### src/rtl/joystick_responder.sv
// Device-side responder for the serial joystick link: loads {X,Y} on latch and
// shifts it out MSB first on each synchronized pulse rising edge.
module joystick_responder #(
    parameter int   WIDTH = 8,
    parameter logic IDLE  = 1'b1
) (
    input  logic                             clk,
    input  logic                             reset,
    input  logic                             latch,
    input  logic                             pulse,
    input  logic signed [WIDTH-1:0]          positionX,
    input  logic signed [WIDTH-1:0]          positionY,
    output logic                             data_out,
    output logic [$clog2(2*WIDTH+1)-1:0]     bit_cnt,
    output logic                             frame_done
);
    localparam int            FRAME = 2 * WIDTH;
    localparam int            CW    = $clog2(FRAME + 1);
    localparam logic [CW-1:0] LAST  = CW'(FRAME - 1);
    localparam logic [CW-1:0] FULL  = CW'(FRAME);

    logic [1:0]       latch_sync;   // {s2, s1}
    logic [2:0]       pulse_sync;   // {s3, s2, s1}
    logic             lat;
    logic             prise;
    logic [FRAME-1:0] sr;

    always_ff @(posedge clk or posedge reset) begin
        if (reset) begin
            latch_sync <= '0;
            pulse_sync <= '0;
        end else begin
            latch_sync <= {latch_sync[0], latch};
            pulse_sync <= {pulse_sync[1:0], pulse};
        end
    end

    // s1 may be metastable; decisions use only s2 and the s3 history.
    assign lat   = latch_sync[1];
    assign prise = pulse_sync[1] & ~pulse_sync[2];

    // Load has priority: a pulse edge seen while latched is dropped, not queued.
    always_ff @(posedge clk or posedge reset) begin
        if (reset) begin
            sr         <= {FRAME{IDLE}};
            bit_cnt    <= '0;
            frame_done <= 1'b0;
        end else if (lat) begin
            sr         <= {positionX, positionY};
            bit_cnt    <= '0;
            frame_done <= 1'b0;
        end else if (prise) begin
            sr         <= {sr[FRAME-2:0], IDLE};
            if (bit_cnt < FULL)
                bit_cnt <= bit_cnt + CW'(1);
            frame_done <= (bit_cnt == LAST);
        end else begin
            frame_done <= 1'b0;
        end
    end

    assign data_out = sr[FRAME-1];

endmodule

### config.mk
export PLATFORM = ihp-sg13g2
export DESIGN_NAME = joystick_responder
export DESIGN_NICKNAME = d
export VERILOG_FILES = /design/src/rtl/joystick_responder.sv
export SDC_FILE = /design/constraint.sdc
export NUM_CORES = 1
export LEC_CHECK = 0
export ABC_AREA = 1
export BUFFER_PORTS_ARGS = -buffer_cell sg13g2_buf_2
export CORE_ASPECT_RATIO = 1.2
export CORE_MARGIN = 22
export CORE_UTILIZATION = 44
export CTS_CLUSTER_DIAMETER = 150
export CTS_CLUSTER_SIZE = 8
export DETAILED_ROUTE_END_ITERATION = 10
export PLACE_DENSITY_LB_ADDON = 0.12
export SETUP_SLACK_MARGIN = 0.02
export SLEW_MARGIN = 20
export SYNTH_ARGS = -nofsm -noshare
export SYNTH_HDL_FRONTEND = slang
export SYNTH_SLANG_ARGS = --single-unit
### constraint.sdc
create_clock -name clk -period 1.45 [get_ports clk]
set_input_delay 0.435 -clock clk [delete_from_list [all_inputs] [get_ports clk]]
set_output_delay 0.435 -clock clk [all_outputs]
set_load 0.01 [all_outputs]
**After elaboration in Yosys (flattened, before gate mapping)**

Index checks and enable logic that the tools add are counted.

- Register bits: 27
- Logic and storage cells: 20
- Input port bits: 20
- Output and inout bits: 7

- $lt $le $gt $ge: 1
- Add/subtract/negate cells: 1
- Reduce and logical (&&, ||, !) cells: 3
- Bitwise logic cells: 2
- Multiplexer cells: 7
- Equal/unequal tests: 1

Operators by type and width:

| operator | number |
|---|---|
| $mux 16 | 2 |
| $mux 5 | 3 |
| $add 5x1->5 const B | 1 |
| $eq 5x4->1 const B | 1 |
| $lt 5x5->1 const B | 1 |
| $reduce_bool 2->1 | 2 |
| $mux 1 | 2 |
| $reduce_and 2->1 | 1 |
| $and 1x1->1 | 1 |
| $not 1->1 | 1 |

**Logic depth before layout (Yosys ltp)**

Gate-level depths: netlist (run 1).

- Depth after elaboration: 4
- Mapped depth: 7

**Least setup slack after synthesis (run 1)**

No wires, ideal clock.

- Path kind: input to register
- Start point: input port positionY[1]
- End point: register sr[1]
- Path slack: 749 ps
- Arrival: 574 ps
- Library setup time: 127 ps
- Stages on the path: 3
- Path buffers: 0
- Cells stage by stage: nand2_1 -> o21ai_1 -> o21ai_1

- Cells in the longest elaborated chain, start to end: 1

RTL lines:

| what | line | RTL |
|---|---|---|
| start, declared | 12 | `input logic signed [WIDTH-1:0] positionY,` |
| $mux 16 | 48 | `end else if (lat) begin` |
| end signal, assigned | 45 | `sr <= {FRAME{IDLE}};` |
| end signal, assigned | 49 | `sr <= {positionX, positionY};` |
| end signal, assigned | 53 | `sr <= {sr[FRAME-2:0], IDLE};` |
| end, declared | 26 | `logic [FRAME-1:0] sr;` |

Every way passes these cells.
A chain may end at the register's enable or synchronous reset.

**Final worst setup path (run 1)**

- Start point: register bit_cnt[0]
- End point: output port bit_cnt[0]

RTL lines:

| what | line | RTL |
|---|---|---|
| start, declared | 14 | `output logic [$clog2(2*WIDTH+1)-1:0] bit_cnt,` |
| start signal, assigned | 55 | `bit_cnt <= bit_cnt + CW'(1);` |

No word-level cell between the ends.

==> flow_summary.toml, run 1 <==
[clock_tree]
clock_latency_ps = 200
root_buffer = "buf_4"
cts_setup_buffers = 0
ctsLongestPathBuffers = 2
cts_buffers = 5
postCtsResizedCells = 0
cts_tree = "built"
ctsHoldBuffers = 0
clkSlewWorstSetupHoldPaths_ps = 50
h-tree-depth = 2
clkSinkCount = 27

[synthesis]
synth_top_area_share_pct = 58.70
synth_top_cells_by_count = "nand2_1, o21ai_1, dfrbpq_1"
synth_cell_types = 20
synthCells = 128
synth-seq-cells = 27
yosysSeqAreaShare_pct = 58.70
synth.cell_area_mm2 = 0.002253
syn_area_per_cell_um2 = 17.61
synth_ff_type = "dfrbpq_1"
yosys-top-cells-area = "dfrbpq_1, o21ai_1, nand2_1"
yosysTopAreaCell = "dfrbpq_1"
syn-num-nets = 148
yosysMostFrequentCell = "nand2_1"
yosysWarnings = 1

[setup_path]
reg2reg_slack_ps = 470
worstPathRequired_ps = 1020
endpoint_kind = "output port"
cp.depth = 1
crit_type = "reg2out"
cp_cell_sequence = "buf_2"
crit_buf_inv = 1
r2r-end = "sr[13]$_DFFE_PP1P_"
slowest_stage = "dfrbpq_1"
reg2reg_from = "latch_sync[1]$_DFF_PP0_"
crit_fanout = 6
start_kind = "flop"
cp_data_arrival_time_ps = 560
reg2reg_depth = 5
crit_family = "flip-flops"
critical_path.max_stage_delay_ps = 250

[sta]
hold_violations = 0
hold_slack_ps = 199.0
relSlewSlack_pct = 90.96
min_period_ps = 996.1
rsz0062_at_grt = "no"
period_share_pct = 68.69
tns_ps = 0
setup_violations = 0
finalMaxSlewViolations = 0
drv_fanout = 0
fin_worst_skew_ps = 3.907
worstMarginPinSlew_ps = 226.6
timing.fmax_ghz = 1.004

[finish]
drive_gt1_share_pct = 22.16
final_nets = 188
fillers = 305
area_growth_pct = 12.32
antenna_cells = 0

[power_and_ir_drop]
max-vdd-ir-drop_mv = 5.625
p_int_mw = 1.245
switching_power_mw = 0.2380
clkPwrFrac_pct = 19.0
swShare_pct = 16.05
combPwrFrac_pct = 7.3
powerDensity_mw_per_mm2 = 585.9
p_leak_nw = 155.8
power_frac_seq_pct = 73.7

[die]
die_w_um = 109.3
io_pins = 27
start_util_pct = 46.00
row_count = 20
core_area_mm2 = 0.004899
die_h_um = 122.4
die_area_mm2 = 0.01338
n_tap_cell = 0

[route]
wl_metal4_um = 32
via_count = 919
wl_metal2_mm = 2.015
dr.first_iter.drc_count = 49
drt_wl_total_mm = 3.602
wl_metal3_mm = 1.554
wl_per_cell_um = 21.57
drt_first_pass_iters = 4
drc = 0
viasPerCell = 5.503
drtAntennaViolNets = 0

[global_routing]
antenna_found_initial = 0
grt_max_degree = 9
grt_usage_pct = 4.188
grt_pass1_vias = 998
grt_pass1_wl_mm = 6.004
grt_remaining_overflow = 0

[place]
post-dp-hpwl_mm = 2.890
place_congestion = 0.5174
numPortBuffers = 26

[worst_hold_path]
hold_path_depth = 0
hold_path_end = "pulse_sync[1]$_DFF_PP0_"
hp-class = "reg2reg"
min_from = "pulse_sync[0]$_DFF_PP0_"

[run]
cap_violations = 0

[run_status]
status = "finished clean"
## power groups by stage
stage	clock, mW	combinational, mW	sequential, mW
after global placement	0	0.106	1.10
after detailed placement	0	0.110	1.11
after CTS	0.291	0.110	1.09
after global routing	0.321	0.125	1.10
after floorplan	0	0.0829	1.10
final	0.282	0.108	1.09
## final cells by class
type                            count  area, µm²  share of cell area (%)
Timing Repair Buffer               39      330.2                   13.05
Inverter                           11      83.46                   3.297
Multi-Input combinational cell     84      716.7                   28.32
Clock inverter                      1      5.443                  0.2151
Sequential cell                    27       1323                   52.26
Clock buffer                        5      72.58                   2.867
## worst max path at each step
stage / start / endpoint / slack [ps]
final: bit_cnt[0]$_DFFE_PP0P_ / bit_cnt[0] / 450
after global routing: latch_sync[1]$_DFF_PP0_ / sr[9]$_DFFE_PP1P_ / 350
after CTS: bit_cnt[0]$_DFFE_PP0P_ / bit_cnt[0] / 440
after detailed placement: reset / sr[1]$_DFFE_PP1P_ / 400
after global placement: reset / sr[2]$_DFFE_PP1P_ / 410
after floorplan: reset / bit_cnt[0]$_DFFE_PP0P_ / 340
## worst register-to-register path, stage by stage, from the launching register on
cell      delay [ps]
dfrbpq_1         290
buf_1            180
buf_1            180
nand2_1           80
o21ai_1           60
o21ai_1           70
## sequential cells by signal, summed over array words and instances, names as in the netlist
register,cells
frame_done,1
latch_sync,2
sr,16
pulse_sync,3
bit_cnt,5
## placed cells by master, fill, tap and decap left out, drive strengths merged
master	n
a21oi	2
a22oi	2
buf	44
dfrbpq	27
inv	12
nand2	39
nand3	2
nor2	2
nor2b	2
nor3	2
o21ai	31
xnor2	1
xor2	1
## per-layer routing
layer / global-route usage [%] / part of all wire [%]
Metal2: 11.44 / 56
Metal3: 6.175 / 43
Metal4: 0 / 0.89
Metal5: 0 / 0
## kinds of logic after synthesis
logic type             share of synthesized area, %
flip-flops                                    58.70
AO/OA/AOI/OAI                                 14.25
buffers and inverters                         9.501
XOR/XNOR                                      1.288
AND/OR/NAND/NOR                               16.26
## stage by stage
step | power [mW] | setup WS, ps | utilization [%] | cells | cell area [µm²]
2_1_floorplan | 1.180 | 342.2 | - | 128 | 2253
3_3_place_gp | 1.211 | 407.5 | 50.07 | 161 | 2453
3_5_place_dp | 1.215 | 404.2 | 50.07 | 161 | 2453
4_1_cts | 1.494 | 442.3 | 51.67 | 167 | 2531
5_1_grt | 1.542 | 346.7 | 51.67 | 167 | 2531
6_report | 1.483 | 453.9 | 51.67 | 167 | 2531
Note: power is estimated with default switching activity, not from simulation.
==> run 2, diff against run 1 <==
==> constraint.sdc (replaced) <==
create_clock -name clk -period 1 [get_ports clk]
set_input_delay 0.3 -clock clk [delete_from_list [all_inputs] [get_ports clk]]
set_output_delay 0.3 -clock clk [all_outputs]
set_load 0.01 [all_outputs]
==> run 2 against run 1 <==
First-iteration DRC count fell by 53%. Setup slack got worse by 340 ps. Combinational power rose by 55%. Routed wire length rose by 1.3%. Highest routed layer unchanged. Sequential cell count did not move. Critical path depth rose by 4.
==> flow_summary.toml, run 2 (synthesis results as in run 1) <==
[run_status]
status = "finished clean"

[sta]
relSlewSlack_pct = 91.56
setup_violations = 0
worstMarginPinSlew_ps = 211.6
period_share_pct = 89.04
hold_violations = 0
drv_fanout = 0
min_period_ps = 890.4
rsz0062_at_grt = "no"
tns_ps = 0
fin_worst_skew_ps = 3.844
timing.fmax_ghz = 1.123
finalMaxSlewViolations = 0

[clock_tree]
ctsHoldBuffers = 0
cts_buffers = 5
cts_setup_buffers = 0
postCtsResizedCells = 0
ctsLongestPathBuffers = 2
root_buffer = "buf_4"
clkSlewWorstSetupHoldPaths_ps = 50
clock_latency_ps = 200
clkSinkCount = 27
cts_tree = "built"
h-tree-depth = 2

[power_and_ir_drop]
max-vdd-ir-drop_mv = 4.371
p_leak_nw = 155.6
powerDensity_mw_per_mm2 = 835.6

[finish]
antenna_cells = 0
final_nets = 192
multiInputGateArea_um2 = 716.7
fillers = 294
largest_reg_flops = 16
final_common_cell = "nand2_1"
final_core_util_pct = 52.78
mostFrequentLayoutCells = "nand2_1, o21ai_1, buf_2"
drive_gt1_share_pct = 25.15
area_growth_pct = 14.73
top_regs = "sr x16, bit_cnt x5, pulse_sync x3"
register_area_mm2 = 0.001323
regMostFlops = "sr"

[global_routing]
grt_usage_pct = 4.180
grt_pass1_vias = 964
antenna_found_initial = 0
grt_max_degree = 9
grt_remaining_overflow = 0
grt_pass1_wl_mm = 5.940

[die]
die_h_um = 122.4
core_area_mm2 = 0.004899
row_count = 20
start_util_pct = 46.00
n_tap_cell = 0
io_pins = 27
die_area_mm2 = 0.01338
die_w_um = 109.3

[setup_path]
start_kind = "flop"
crit_type = "reg2reg"
crit_fanout = 7
endpoint_kind = "flop"
worstPathRequired_ps = 1080
reg2reg_slack_ps = 110
cp_data_arrival_time_ps = 970

[worst_hold_path]
hp-class = "in2reg"

[route]
drc = 0
drt_wl_total_mm = 3.648
wl_per_cell_um = 21.33
via_count = 932
drtAntennaViolNets = 0
dr.first_iter.drc_count = 23
viasPerCell = 5.450
drt_first_pass_iters = 3

[place]
post-dp-hpwl_mm = 2.831
numPortBuffers = 26
place_congestion = 0.5089

[run]
cap_violations = 0
run 2: area by class of cell:
cell class / count / share of cell area, %
repair buffers: 43 / 14.88
clock buffers: 5 / 2.807
clock inverters: 1 / 0.2105
inverters: 11 / 3.228
multi-input cells: 84 / 27.72
flip-flops and latches: 27 / 51.16
run 2: where the power goes:
| part | switching (mW) | internal, mW |
|---|---|---|
| clock | 0.221 | 0.188 |
| sequential | 0.0371 | 1.55 |
| combinational | 0.0886 | 0.0782 |
run 2: routing by layer:
layer	routed length [µm]	up-vias	track usage, %	share of wire (%)
Metal2	2023	401	11.51	55
Metal3	1590	6	6.096	44
Metal4	34	0	0	0.93
Metal5	0	-	0	0
Metal1	-	525	-	-
run 2: stage by stage:
stage | instance area, µm² | std cells | hold slack, ps | setup WS (ps) | power, mW
finish | 2586 | 171 | 188.1 | 109.6 | 2.160
global route | 2586 | 171 | 172.8 | 47.16 | 2.237
CTS | 2586 | 171 | 181.3 | 99.91 | 2.177
detailed placement | 2508 | 165 | 188.3 | 107.6 | 1.771
global placement | 2508 | 165 | 185.1 | 138.2 | 1.764
floorplan | 2253 | 128 | 183.6 | 27.22 | 1.711
run 2: worst paths after layout:
kind / cells after the start / start / to
worst min-delay path: 1 / latch / latch_sync[0]$_DFF_PP0_
worst max-delay path: 5 / latch_sync[1]$_DFF_PP0_ / sr[10]$_DFFE_PP1P_
min in group asynchronous: 2 / reset / sr[8]$_DFFE_PP1P_
worst min register to register: 0 / pulse_sync[0]$_DFF_PP0_ / pulse_sync[1]$_DFF_PP0_
max in group asynchronous: 3 / reset / sr[3]$_DFFE_PP1P_
worst max register to register: 5 / latch_sync[1]$_DFF_PP0_ / sr[10]$_DFFE_PP1P_
run 2: critical path, cell delays in order (launching register included):
cell      delay, ps
dfrbpq_1        310
buf_2           170
buf_1           110
nand2_1          60
o21ai_1          50
o21ai_1          70
==> run 3, diff against run 2 <==
--- a/config.mk
+++ b/config.mk
@@ -7,13 +7,13 @@
 export LEC_CHECK = 0
 export ABC_AREA = 1
 export BUFFER_PORTS_ARGS = -buffer_cell sg13g2_buf_2
-export CORE_ASPECT_RATIO = 1.2
 export CORE_MARGIN = 22
-export CORE_UTILIZATION = 44
+export CORE_UTILIZATION = 54
 export CTS_CLUSTER_DIAMETER = 150
 export CTS_CLUSTER_SIZE = 8
 export DETAILED_ROUTE_END_ITERATION = 10
 export PLACE_DENSITY_LB_ADDON = 0.12
+export REMOVE_ABC_BUFFERS = 1
 export SETUP_SLACK_MARGIN = 0.02
 export SLEW_MARGIN = 20
 export SYNTH_ARGS = -nofsm -noshare
==> run 3 against run 2 <==
Global-route usage is 0.43 points higher. Sequential cell count stayed put. Non-clock buffer count is 4 lower. Combinational power hardly changed. Setup slack worse by 31 ps. Worst hold slack worse by 12 ps. Fmax is 3.3% lower. Final area is 2.5% lower. Total power is 5.1% lower. Routed wire length is 0.36% higher. Sequential power hardly changed.
==> flow_summary.toml, run 3 (synthesis results as in run 1) <==
[run_status]
status = "finished clean"

[worst_hold_path]
hp-class = "in2reg"

[clock_tree]
clock_latency_ps = 200
cts_setup_buffers = 0
cts_tree = "built"
postCtsResizedCells = 0
ctsHoldBuffers = 0
cts_buffers = 5
clkSlewWorstSetupHoldPaths_ps = 70
root_buffer = "buf_2"
h-tree-depth = 2
ctsLongestPathBuffers = 2
clkSinkCount = 27

[run]
cap_violations = 0

[die]
die_area_mm2 = 0.01179
n_tap_cell = 0
start_util_pct = 57.93
core_area_mm2 = 0.003890
io_pins = 27
die_w_um = 108.6
row_count = 16
die_h_um = 108.6

[route]
drt_first_pass_iters = 4
viasPerCell = 5.623
wl_metal3_mm = 1.689
wl_metal2_mm = 1.885
via_count = 939
wl_metal4_um = 86
top_layer = "Metal4"
dr.first_iter.drc_count = 70
drtAntennaViolNets = 0
wl_per_cell_um = 21.92
drc = 0
drt_wl_total_mm = 3.661

[setup_path]
cpMostUsedCell = "o21ai_1"
reg2reg_slack_ps = 80
cp_data_arrival_time_ps = 1010
reg2reg_from = "latch_sync[1]$_DFF_PP0_"
crit_type = "reg2reg"
crit_path_start = "latch_sync[1]$_DFF_PP0_"
r2r-end = "sr[15]$_DFFE_PP1P_"
slowest_stage = "dfrbpq_1"
crit_end = "sr[15]$_DFFE_PP1P_"
reg2reg_depth = 5
crit_fanout = 8
crit_buf_inv = 2
start_kind = "flop"
crit_family = "flip-flops"
cp_cell_sequence = "buf_1 -> buf_8 -> nand2_1 -> o21ai_1 -> o21ai_1"
endpoint_kind = "flop"
cp.depth = 5
critical_path.max_stage_delay_ps = 320
worstPathRequired_ps = 1080

[sta]
setup_violations = 0
min_period_ps = 921.1
fin_ws_ps = 78.87
relSlewSlack_pct = 91.76
timing.fmax_ghz = 1.086
worstMarginPinSlew_ps = 206.5
tns_ps = 0
fin_worst_skew_ps = 3.875
drv_fanout = 0
hold_violations = 0
finalMaxSlewViolations = 0
rsz0062_at_grt = "no"
period_share_pct = 92.11
hold_slack_ps = 176.4

[power_and_ir_drop]
powerDensity_mw_per_mm2 = 812.5
clkPwrFrac_pct = 15.0
p_leak_nw = 100.3
swShare_pct = 16.28
p_int_mw = 1.715
power_frac_seq_pct = 77.0
max-vdd-ir-drop_mv = 6.616
combPwrFrac_pct = 8.0
switching_power_mw = 0.3337

[global_routing]
grt_max_degree = 9
grt_pass1_wl_mm = 6.019
grt_usage_pct = 4.608
grt_remaining_overflow = 0
antenna_found_initial = 0
grt_pass1_vias = 978

[place]
pre_cts_slack_ps = 106.1
place_congestion = 0.5096
numPortBuffers = 26
post-dp-hpwl_mm = 2.939
postPlaceCellArea_mm2 = 0.002471

[finish]
antenna_cells = 0
area_growth_pct = 11.92
drive_gt1_share_pct = 23.35
mostFrequentLayoutCells = "nand2_1, buf_2, o21ai_1"
regMostFlops = "sr"
stdcell_area_mm2 = 0.002522
final_nets = 188
final_core_util_pct = 64.83
largest_reg_flops = 16
fillers = 194
final_common_cell = "nand2_1"
top_regs = "sr x16, bit_cnt x5, pulse_sync x3"
[run 3: cell types whose count changed in the layout (fill, tap and decap cells not counted)]
cell / previous run / this run
buf_2: 31 / 32
buf_4: 5 / 0
[run 3: power groups by stage]
stage | registers, mW | logic [mW] | clock network (mW)
finish | 1.58 | 0.165 | 0.307
global route | 1.58 | 0.187 | 0.358
CTS | 1.58 | 0.166 | 0.317
detailed placement | 1.60 | 0.165 | 0
global placement | 1.60 | 0.157 | 0
floorplan | 1.60 | 0.0886 | 0
[run 3: worst reg2reg max path, delay by kind of cell (launching register included)]
kind	cells	stage delay, ps
DFF	1	320
buffers and inverters	2	310
AOI/OAI and AO/OA	2	130
and+or+nand+nor	1	60
[run 3: worst min-delay path by stage]
stage	start	end	slack (ps)	cells past startpoint
CTS	pulse	pulse_sync[0]$_DFF_PP0_	170	1
global placement	pulse_sync[0]$_DFF_PP0_	pulse_sync[1]$_DFF_PP0_	190	0
floorplan	latch_sync[0]$_DFF_PP0_	latch_sync[1]$_DFF_PP0_	180	0
detailed placement	pulse_sync[0]$_DFF_PP0_	pulse_sync[1]$_DFF_PP0_	190	0
finish	pulse	pulse_sync[0]$_DFF_PP0_	180	1
global route	pulse	pulse_sync[0]$_DFF_PP0_	150	1
[run 3: cell type report]
type	instances	area, µm²	share of cell area (%)
multi-input combinational	84	716.7	28.42
sequential	27	1323	52.45
timing repair buffer	39	348.4	13.81
clock inverter	1	5.443	0.2158
inverter	11	83.46	3.309
clock buffer	5	45.36	1.799
[run 3: per-layer routing]
metal,global-route usage [%],up-vias
Metal1,-,515
Metal2,11.31,404
Metal4,0.1199,0
Metal5,0,-
Metal3,7.490,20
[run 3: per-stage QoR]
| step | power, mW | std cells |
|---|---|---|
| 2_1_floorplan | 1.688 | 122 |
| 3_3_place_gp | 1.757 | 161 |
| 5_1_grt | 2.123 | 167 |
| 4_1_cts | 2.060 | 167 |
| 3_5_place_dp | 1.769 | 161 |
| 6_report | 2.049 | 167 |
